==> config.mk <==
export PLATFORM = asap7
export DESIGN_NAME = mem_lsu
export DESIGN_NICKNAME = d
export VERILOG_FILES = /design/src/rtl/mem_lsu_pkg.sv /design/src/rtl/mem_lsu_load_fmt.sv /design/src/rtl/mem_lsu.sv
export SDC_FILE = /design/constraint.sdc
export NUM_CORES = 1
export LEC_CHECK = 0
export ABC_AREA = 1
export ABC_CLOCK_PERIOD_IN_PS = 310
export BUFFER_PORTS_ARGS = -buffer_cell BUFx2_ASAP7_75t_R
export CAP_MARGIN = 20
export CORE_UTILIZATION = 55
export CORNER = BC
export CTS_CLUSTER_DIAMETER = 40
export DETAILED_ROUTE_END_ITERATION = 10
export GPL_ROUTABILITY_DRIVEN = 0
export MAX_ROUTING_LAYER = M5
export PLACE_DENSITY = 0.82
export SETUP_SLACK_MARGIN = 40.0
export SLEW_MARGIN = 20
export SYNTH_ARGS = -nofsm -noshare
export SYNTH_HDL_FRONTEND = slang
export SYNTH_SLANG_ARGS = --single-unit
==> constraint.sdc <==
# times in ps, capacitances in fF
create_clock -name clk -period 310 [get_ports clk]
set_input_delay 62 -clock clk [delete_from_list [all_inputs] [get_ports clk]]
set_output_delay 62 -clock clk [all_outputs]
set_load 2 [all_outputs]
==> src/rtl/mem_lsu_pkg.sv <==
// mem_lsu_pkg: op codes, FSM states and op classification helpers for the MEM-stage load/store unit.
package mem_lsu_pkg;
  typedef enum logic [3:0] {
    LB = 4'd0, LBU = 4'd1, LH = 4'd2, LHU = 4'd3, LW = 4'd4,
    SB = 4'd5, SH = 4'd6, SW = 4'd7, LL = 4'd8, SC = 4'd9
  } op_e;
  typedef enum logic [1:0] {IDLE = 2'd0, ACCESS = 2'd1, DONE = 2'd2} state_e;
  localparam logic WRITE = 1'b1;
  localparam logic READ = 1'b0;
  function automatic logic is_load(op_e o);
    return o inside {LB, LBU, LH, LHU, LW, LL};
  endfunction
  function automatic logic is_store(op_e o);
    return o inside {SB, SH, SW, SC};
  endfunction
  function automatic logic is_half(op_e o);
    return o inside {LH, LHU, SH};
  endfunction
  function automatic logic is_word(op_e o);
    return o inside {LW, LL, SW, SC};
  endfunction
endpackage

==> src/rtl/mem_lsu_load_fmt.sv <==
// lsu_load_fmt: big-endian byte/halfword select with sign or zero extension of RAM read data.
module lsu_load_fmt
  import mem_lsu_pkg::*;
#(
  parameter int DATA_W = 32
) (
  input  op_e               op,
  input  logic [1:0]        a,
  input  logic [DATA_W-1:0] rdata,
  output logic [DATA_W-1:0] data
);
  logic [7:0] b;
  logic [15:0] h;
  always_comb begin
    b = a == 2'd0 ? rdata[31:24] : a == 2'd1 ? rdata[23:16] : a == 2'd2 ? rdata[15:8] : rdata[7:0];
    h = a[1] ? rdata[15:0] : rdata[31:16];
    data = op == LB  ? {{(DATA_W-8){b[7]}}, b} :
           op == LBU ? {{(DATA_W-8){1'b0}}, b} :
           op == LH  ? {{(DATA_W-16){h[15]}}, h} :
           op == LHU ? {{(DATA_W-16){1'b0}}, h} : rdata;
  end
endmodule

==> src/rtl/mem_lsu.sv <==
// mem_lsu: MEM-stage load/store unit driving the data RAM, with LL/SC link tracking,
// alignment exceptions and a pipeline stall held for the length of each access.
module mem_lsu
  import mem_lsu_pkg::*;
#(
  parameter int DATA_W = 32,
  parameter int ADDR_W = 32
) (
  input  logic              clk,
  input  logic              rst_n,
  input  logic              req_valid,
  input  logic [3:0]        req_op,
  input  logic [ADDR_W-1:0] req_addr,
  input  logic [DATA_W-1:0] req_wdata,
  input  logic [4:0]        req_wd,
  input  logic              req_wreg,
  input  logic              flush,
  output logic              ram_en,
  output logic              wr_en,
  output logic [3:0]        Bits_Sel,
  output logic [ADDR_W-1:0] ram_addr,
  output logic [DATA_W-1:0] data_to_ram,
  input  logic [DATA_W-1:0] data_from_ram,
  output logic              stall_req,
  output logic              resp_valid,
  output logic [DATA_W-1:0] resp_wdata,
  output logic [4:0]        resp_wd,
  output logic              resp_wreg,
  output logic              exc_adel,
  output logic              exc_ades,
  output logic [ADDR_W-1:0] bad_vaddr
);
  state_e state;
  op_e op, new_op;
  logic [ADDR_W-1:0] addr;
  logic [DATA_W-1:0] wdata, rdata, ld_data;
  logic [4:0] wd;
  logic wreg, exc, sc_ok, link;
  logic [ADDR_W-3:0] link_addr;
  logic take, mis, ld, st, sc_pass, acc;
  assign new_op = op_e'(req_op);
  assign take = state == IDLE && req_valid && !flush;
  assign mis = is_half(new_op) ? req_addr[0] : is_word(new_op) ? |req_addr[1:0] : 1'b0;
  assign ld = is_load(op);
  assign st = is_store(op);
  assign sc_pass = link && link_addr == addr[ADDR_W-1:2];
  assign acc = state == ACCESS && !flush;
  lsu_load_fmt #(.DATA_W(DATA_W)) u_fmt (.op(op), .a(addr[1:0]), .rdata(rdata), .data(ld_data));
  // A failed SC never reaches the RAM, so every RAM control is qualified by ram_en.
  always_comb begin
    ram_en = acc && (ld || st) && !(op == SC && !sc_pass);
    wr_en = ram_en && st ? WRITE : READ;
    Bits_Sel = !ram_en ? 4'b0000 :
               ld || op == SW || op == SC ? 4'b1111 :
               op == SH ? (addr[1] ? 4'b0011 : 4'b1100) : 4'b1000 >> addr[1:0];
    ram_addr = ram_en ? {addr[ADDR_W-1:2], 2'b00} : '0;
    data_to_ram = !wr_en ? '0 : op == SB ? {4{wdata[7:0]}} : op == SH ? {2{wdata[15:0]}} : wdata;
    stall_req = take || state == ACCESS;
    resp_valid = state == DONE && !flush;
    resp_wdata = !resp_valid || exc ? '0 : ld ? ld_data : op == SC ? DATA_W'(sc_ok) : '0;
    resp_wd = resp_valid ? wd : 5'd0;
    resp_wreg = resp_valid && wreg && !exc;
    exc_adel = resp_valid && exc && ld;
    exc_ades = resp_valid && exc && st;
    bad_vaddr = resp_valid && exc ? addr : '0;
  end
  always_ff @(posedge clk or negedge rst_n) begin
    if (!rst_n) begin
      state <= IDLE;
      op <= LB;
      addr <= '0;
      wdata <= '0;
      rdata <= '0;
      wd <= 5'd0;
      wreg <= 1'b0;
      exc <= 1'b0;
      sc_ok <= 1'b0;
      link <= 1'b0;
      link_addr <= '0;
    end else begin
      case (state)
        IDLE: if (take) begin
          op <= new_op;
          addr <= req_addr;
          wdata <= req_wdata;
          wd <= req_wd;
          wreg <= req_wreg;
          exc <= mis;
          state <= mis ? DONE : ACCESS;
        end
        ACCESS: begin
          rdata <= data_from_ram;
          sc_ok <= op == SC && sc_pass;
          state <= flush ? IDLE : DONE;
          if (op == LL) begin
            link <= 1'b1;
            link_addr <= addr[ADDR_W-1:2];
          end else if (op == SC || (st && addr[ADDR_W-1:2] == link_addr)) link <= 1'b0;
        end
        default: state <= IDLE;
      endcase
      if (flush) link <= 1'b0;
    end
  end
endmodule

==> flow_metrics.env, run 1 <==
export IMPL_slowest_stage="DFFASRHQNx1"
export IMPL_status="finished with violations"
export IMPL_core_um2=239
export IMPL_rows=57
export IMPL_root_buffer="BUFx4"
export IMPL_hold_path_class="input port to asynchronous set/reset pin"
export IMPL_finalSetupViolations=99
export IMPL_path_cells="XOR2x2, NOR2x1, NAND2x1, NOR2x1, NAND2x1, NOR3x1, OAI21x1, BUFx6f, BUFx6f, BUFx12f, NOR3x2, BUFx3"
export IMPL_grt_overflow=0
export IMPL_fin_ws_ps=-46.6
export IMPL_portBuffers=251
export IMPL_syn_inst=972
export IMPL_drc=0
export IMPL_dieArea_um2=308
export IMPL_peakVddDrop_mv=6.36
export IMPL_critPathArrivalTime_ps=295
export IMPL_yosys_cell_count_top_type="NOR2x1"
export IMPL_drive_above_1_share_pct=41.0
export IMPL_initial_core_util_pct=55.8
export IMPL_violations="setup timing"
export IMPL_die_x_um=17.6
export IMPL_routed_via_count=10600
export IMPL_ant_nets=0
export IMPL_io_pin_count=254
export IMPL_dr_wl_m3_mm=1.79
export IMPL_yosysSeqAreaShare_pct=40.2
export IMPL_cp_num_buf_inv=4
export IMPL_grt_max_degree=101
export IMPL_cts_htree_levels=4
export IMPL_critPathTopFamily="simple AND/OR/NAND/NOR gates"
export IMPL_tns_ps=-3014
export IMPL_synth_warning_count=1
export IMPL_clk_latency_ps=63
export IMPL_syn_avg_cell_area_um2=0.137
export IMPL_grt_pass1_vias=9847
export IMPL_final_hold_viol_count=0
export IMPL_synth_seq_cells=141
export IMPL_path_max_fanout=5
export IMPL_wl_m4_um=502
export IMPL_nets=1519
export IMPL_synth_main_ff_cell="DFFASRHQNx1"
export IMPL_synth_common_cells="192 x NOR2x1, 177 x AO21x1, 141 x DFFASRHQNx1"
export IMPL_clk_path_buf_depth=2
export IMPL_fin_worst_skew_ps=4.75
export IMPL_holdBufCountCts=0
export IMPL_cts_reportedPaths_clkPinSlew_ps=13
export IMPL_grt_use_total_pct=17.6
export IMPL_finalMaxSlewViolations=0
export IMPL_max_freq_ghz=2.80
export IMPL_max_stage_delay_ps=45
export IMPL_holdWs_ps=5.13
export IMPL_leakage_uw=0.105
export IMPL_relSlewSlack_pct=43.7
export IMPL_num_antenna_cells=0
export IMPL_synth_top_area_cell="DFFASRHQNx1"
export IMPL_finalWirelength_mm=3.52
export IMPL_cts_buffers=17
export IMPL_drv_cap=0
export IMPL_syn_area_um2=133
export IMPL_async_flop_share_pct=100
export IMPL_wl_m2_mm=1.07
export IMPL_synthDistinctLibCells=36
export IMPL_min_period_ps=357
export IMPL_drtIter0Drc=302
export IMPL_synth_top_area_share_pct=40.2
export IMPL_start_kind="flip-flop"
export IMPL_drtPass1Iterations=4
export IMPL_vias_per_cell=6.88
export IMPL_dpl_hpwl_mm=2.37
export IMPL_final_util_pct=76.3
export IMPL_powerDensity_nw_per_um2=17700
export IMPL_grt_pass1_wl_mm=5.26
export IMPL_crit_required_ps=248
export IMPL_netlist_top_cells_area="DFFASRHQNx1 40%, NOR2x1 13%, AO21x1 12%"
export IMPL_wire_per_inst_um=2.29
export IMPL_area_delta_synth_final_pct=36.8
export IMPL_rsz0062_at_grt="true"
export IMPL_die_y_um=17.6
export IMPL_critPathKind="flip-flop to output pin"
export IMPL_critPathCaptureType="output pin"
export IMPL_worst_pin_slew_ps=180
export IMPL_cts_sinks=141
export IMPL_cts_tree="built"
export IMPL_min_period_over_period_pct=115
[flip-flops by register name, indices dropped and copies added (netlist names)]
register   count
addr          32
rdata         32
wdata         32
link_addr     30
wd             5
op             4
state          2
exc            1
link           1
sc_ok          1
wreg           1
[repair_timing]
| action | CTS | global route |
|---|---|---|
| pin swaps | 21 | 16 |
| endpoints found under the hold margin | 0 | 0 |
| gates cloned | 17 | 3 |
| endpoints found under the setup margin | 135 | 141 |
| gates resized for setup | 271 | 55 |
| setup buffers | 26 | 18 |
[cell usage in the layout, fill, tap and decap left out, drive strengths merged]
cell	synthesis	layout
AOI22	9	9
CKINVDC	0	1
AOI21	32	32
XOR2	24	24
OAI21	40	40
TIELO	1	2
DFFASRHQN	141	141
OA211	6	6
MAJ	1	1
TIEHI	1	141
NAND2	45	45
OR2	3	3
AND2	12	12
NOR3	34	34
AO22	3	3
NOR2	208	208
OA21	23	23
OR4	1	1
AO32	2	2
OAI22	5	5
AND3	21	21
AO221	5	5
BUF	96	392
AO21	177	177
XNOR2	6	6
INV	76	88
[metal layers]
metal,global-route usage (%),vias up,part of all wire (%)
M1,-,3865,-
M2,29.2,5622,30
M6,-,0,0
M4,5.29,166,14
M5,3.96,0,4.3
M7,-,-,0
M3,27.8,917,51
[power by group]
part	switching [µW]	internal, µW
Sequential	193	856
Combinational	771	741
Clock	302	351
[final timing paths]
path	start	end	slack [ps]	cells past startpoint
min in group clk	data_from_ram[25]	rdata[25]	10	2
max in group asynchronous	rst_n	link_addr[18]	221	2
hold / removal	rst_n	wd[3]	5	1
setup / recovery	link_addr[11]	data_to_ram[26]	-47	12
setup reg to reg	state[0]	addr[29]	41	5
hold reg to reg	exc	exc	44	1
[through the flow]
stage          total power [µW]  setup WS [ps]  cells  instance area [µm²]
2_1_floorplan              2180           28.5   1113                  140
3_3_place_gp               2320           8.51   1440                  159
3_5_place_dp               2340           5.73   1440                  159
4_1_cts                    3140          -44.6   1515                  177
5_1_grt                    3300          -56.2   1536                  182
6_report                   3210          -46.6   1536                  182
[layout make-up]
type,instances,area (µm²)
clock buffer,20,3.69
fill,1094,56.5
inverter,76,3.81
multi-input combinational,657,73.1
sequential,141,53.5
tap,114,3.32
timing repair inverter,1,0.0583
timing repair buffer,372,37.1
clock inverter,12,1.25
tie,143,6.25
[kinds of logic (layout without fill, tap and decap cells)]
| group | Yosys count | after routing | synth area share (%) |
|---|---|---|---|
| flip-flops | 141 | 141 | 40.2 |
| XOR/XNOR | 30 | 30 | 3.66 |
| adder cells (fa/ha/maj) | 1 | 1 | 0.0986 |
| buffers and inverters | 172 | 481 | 9.19 |
| AO/OA/AOI/OAI | 302 | 302 | 22.8 |
| other | 2 | 143 | 0.0658 |
| AND/OR/NAND/NOR | 324 | 324 | 24.0 |
(Power assumes the default switching activity.)
==> run 2, diff against run 1 <==
REMOVE_ABC_BUFFERS = 1   (was not set)
==> run 2 against run 1 <==
Effect of this change: the flow still finishes with violations (setup timing); clock skew about the same; final area up 0.73%; global-route usage decreased by 0.53 points; sequential power about the same; register-to-register slack lost 20 ps; via count increased by 1.7%; first-iteration DRC count fell by 40%; non-clock buffer count rose by 15; power is 0.37% higher; critical path type unchanged; largest cell class unchanged; largest power group unchanged.
==> flow_metrics.env, run 2 (synthesis results as in run 1) <==
export IMPL_status="finished with violations"
export IMPL_violations="setup timing"
export IMPL_drtIter0Drc=182
export IMPL_core_um2=239
export IMPL_finalSetupViolations=100
export IMPL_min_period_ps=359
export IMPL_critPathCaptureType="output pin"
export IMPL_die_y_um=17.6
export IMPL_initial_core_util_pct=55.8
export IMPL_vias_per_cell=6.94
export IMPL_most_common_layout_cells="211 x BUFx3, 177 x AO21x1, 161 x NOR2x1, 141 x DFFASRHQNx1, 141 x TIEHIx1"
export IMPL_drv_cap=0
export IMPL_dpl_hpwl_mm=2.19
export IMPL_relSlewSlack_pct=15.1
export IMPL_final_common_cell="BUFx3"
export IMPL_nets=1533
export IMPL_fill_cells=1035
export IMPL_fin_ws_ps=-48.8
export IMPL_stdcell_count=1550
export IMPL_top_regs="addr x32, rdata x32, wdata x32"
export IMPL_start_kind="flip-flop"
export IMPL_tns_ps=-3703
export IMPL_area_sequential_um2=53.5
export IMPL_clk_path_buf_depth=2
export IMPL_drive_above_1_share_pct=40.4
export IMPL_critPathArrivalTime_ps=297
export IMPL_drtPass1Iterations=4
export IMPL_multi_input_area_um2=72.6
export IMPL_rsz0062_at_grt="true"
export IMPL_fin_worst_skew_ps=4.76
export IMPL_cts_sinks=141
export IMPL_critPathKind="flip-flop to output pin"
export IMPL_routed_via_count=10800
export IMPL_final_hold_viol_count=0
export IMPL_worst_pin_slew_ps=272
export IMPL_dpl_cell_area_um2=158
export IMPL_fin_area_um2=183
export IMPL_powerDensity_nw_per_um2=17600
export IMPL_dieArea_um2=308
export IMPL_dp_cells=1442
export IMPL_finalWirelength_mm=3.47
export IMPL_clk_latency_ps=64
export IMPL_path_max_fanout=5
export IMPL_io_pin_count=254
export IMPL_grt_max_degree=98
export IMPL_hold_path_class="input port to flip-flop"
export IMPL_grt_pass1_wl_mm=5.16
export IMPL_ant_nets=0
export IMPL_cts_tree="built"
export IMPL_root_buffer="BUFx4"
export IMPL_crit_required_ps=248
export IMPL_leakage_uw=0.110
export IMPL_cts_htree_levels=4
export IMPL_portBuffers=251
export IMPL_wire_per_inst_um=2.24
export IMPL_drc=0
export IMPL_cts_buffers=17
export IMPL_cts_reportedPaths_clkPinSlew_ps=15
export IMPL_grt_pass1_vias=10100
export IMPL_grt_overflow=0
export IMPL_min_period_over_period_pct=116
export IMPL_finalMaxSlewViolations=0
export IMPL_rows=57
export IMPL_peakVddDrop_mv=6.50
export IMPL_holdWs_ps=9.70
export IMPL_num_antenna_cells=0
export IMPL_grt_use_total_pct=17.1
export IMPL_die_x_um=17.6
export IMPL_max_freq_ghz=2.79
export IMPL_area_delta_synth_final_pct=37.8
[run 2: cell types whose count changed in the layout (fill, tap and decap cells not counted), moves of 6 or more]
cell,previous run,this run
BUFx2,122,115
BUFx3,191,211
NOR3x1,21,14
NOR2x1,136,161
NOR2x2,72,47
BUFx12f,12,18
NOR3x2,13,20
[run 2: what timing repair did]
item	4_1_cts	5_1_grt
endpoints found under the setup margin	135	141
hold endpoints to repair	0	1
setup buffers	42	15
gates cloned	16	2
resized for setup	247	65
hold buffers	0	1
pin swaps	22	17
[run 2: final cells by class]
class                           instances  share of cell area [%]
Clock inverter                         13                   0.827
Multi-Input combinational cell        657                    39.6
Sequential cell                       141                    29.1
Tap cell                              114                    1.81
Clock buffer                           19                    2.00
Tie cell                              143                    3.41
Inverter                               76                    2.04
Timing Repair Buffer                  387                    21.2
[run 2: routing by layer]
layer | routed length, µm | track usage [%]
M7 | 0 | -
M6 | 0 | -
M5 | 208 | 5.06
M4 | 422 | 3.99
M3 | 1740 | 27.0
M2 | 1100 | 28.3
[run 2: worst max-delay path, cell delays in order (launching register included)]
cell,delay (ps)
DFFASRHQNx1,46
XOR2x2,28
NOR2x1,8
NAND2x1,10
NOR2x1,10
NAND2x1,14
NOR3x1,15
OAI21x1,16
BUFx3,17
BUFx6f,14
BUFx16f,19
NOR3x1,10
BUFx3,16
[run 2: power by group]
| group | total (µW) | internal (µW) | leakage, µW | switching [µW] |
|---|---|---|---|---|
| Clock | 680 | 361 | 0.00451 | 319 |
| Combinational | 1500 | 740 | 0.0894 | 756 |
| Sequential | 1050 | 855 | 0.0158 | 194 |
[run 2: path summary, 6_finish.rpt]
kind / startpoint / end / slack (ps) / cells past startpoint
setup / recovery: addr[19] / data_to_ram[10] / -49 / 12
hold / removal: req_addr[20] / addr[20] / 10 / 2
setup reg to reg: state[0] / wdata[15] / 22 / 7
hold reg to reg: exc / exc / 44 / 1
max in group asynchronous: rst_n / link_addr[21] / 219 / 3
min in group asynchronous: rst_n / wdata[21] / 14 / 2
[run 2: through the flow]
step	util, %	setup WS [ps]	power [µW]
after floorplan	-	-346	2090
after global placement	66.4	24.3	2310
after detailed placement	66.4	22.4	2320
after CTS	74.6	-44.5	3140
after global routing	76.9	-57.6	3310
final	76.9	-48.8	3230
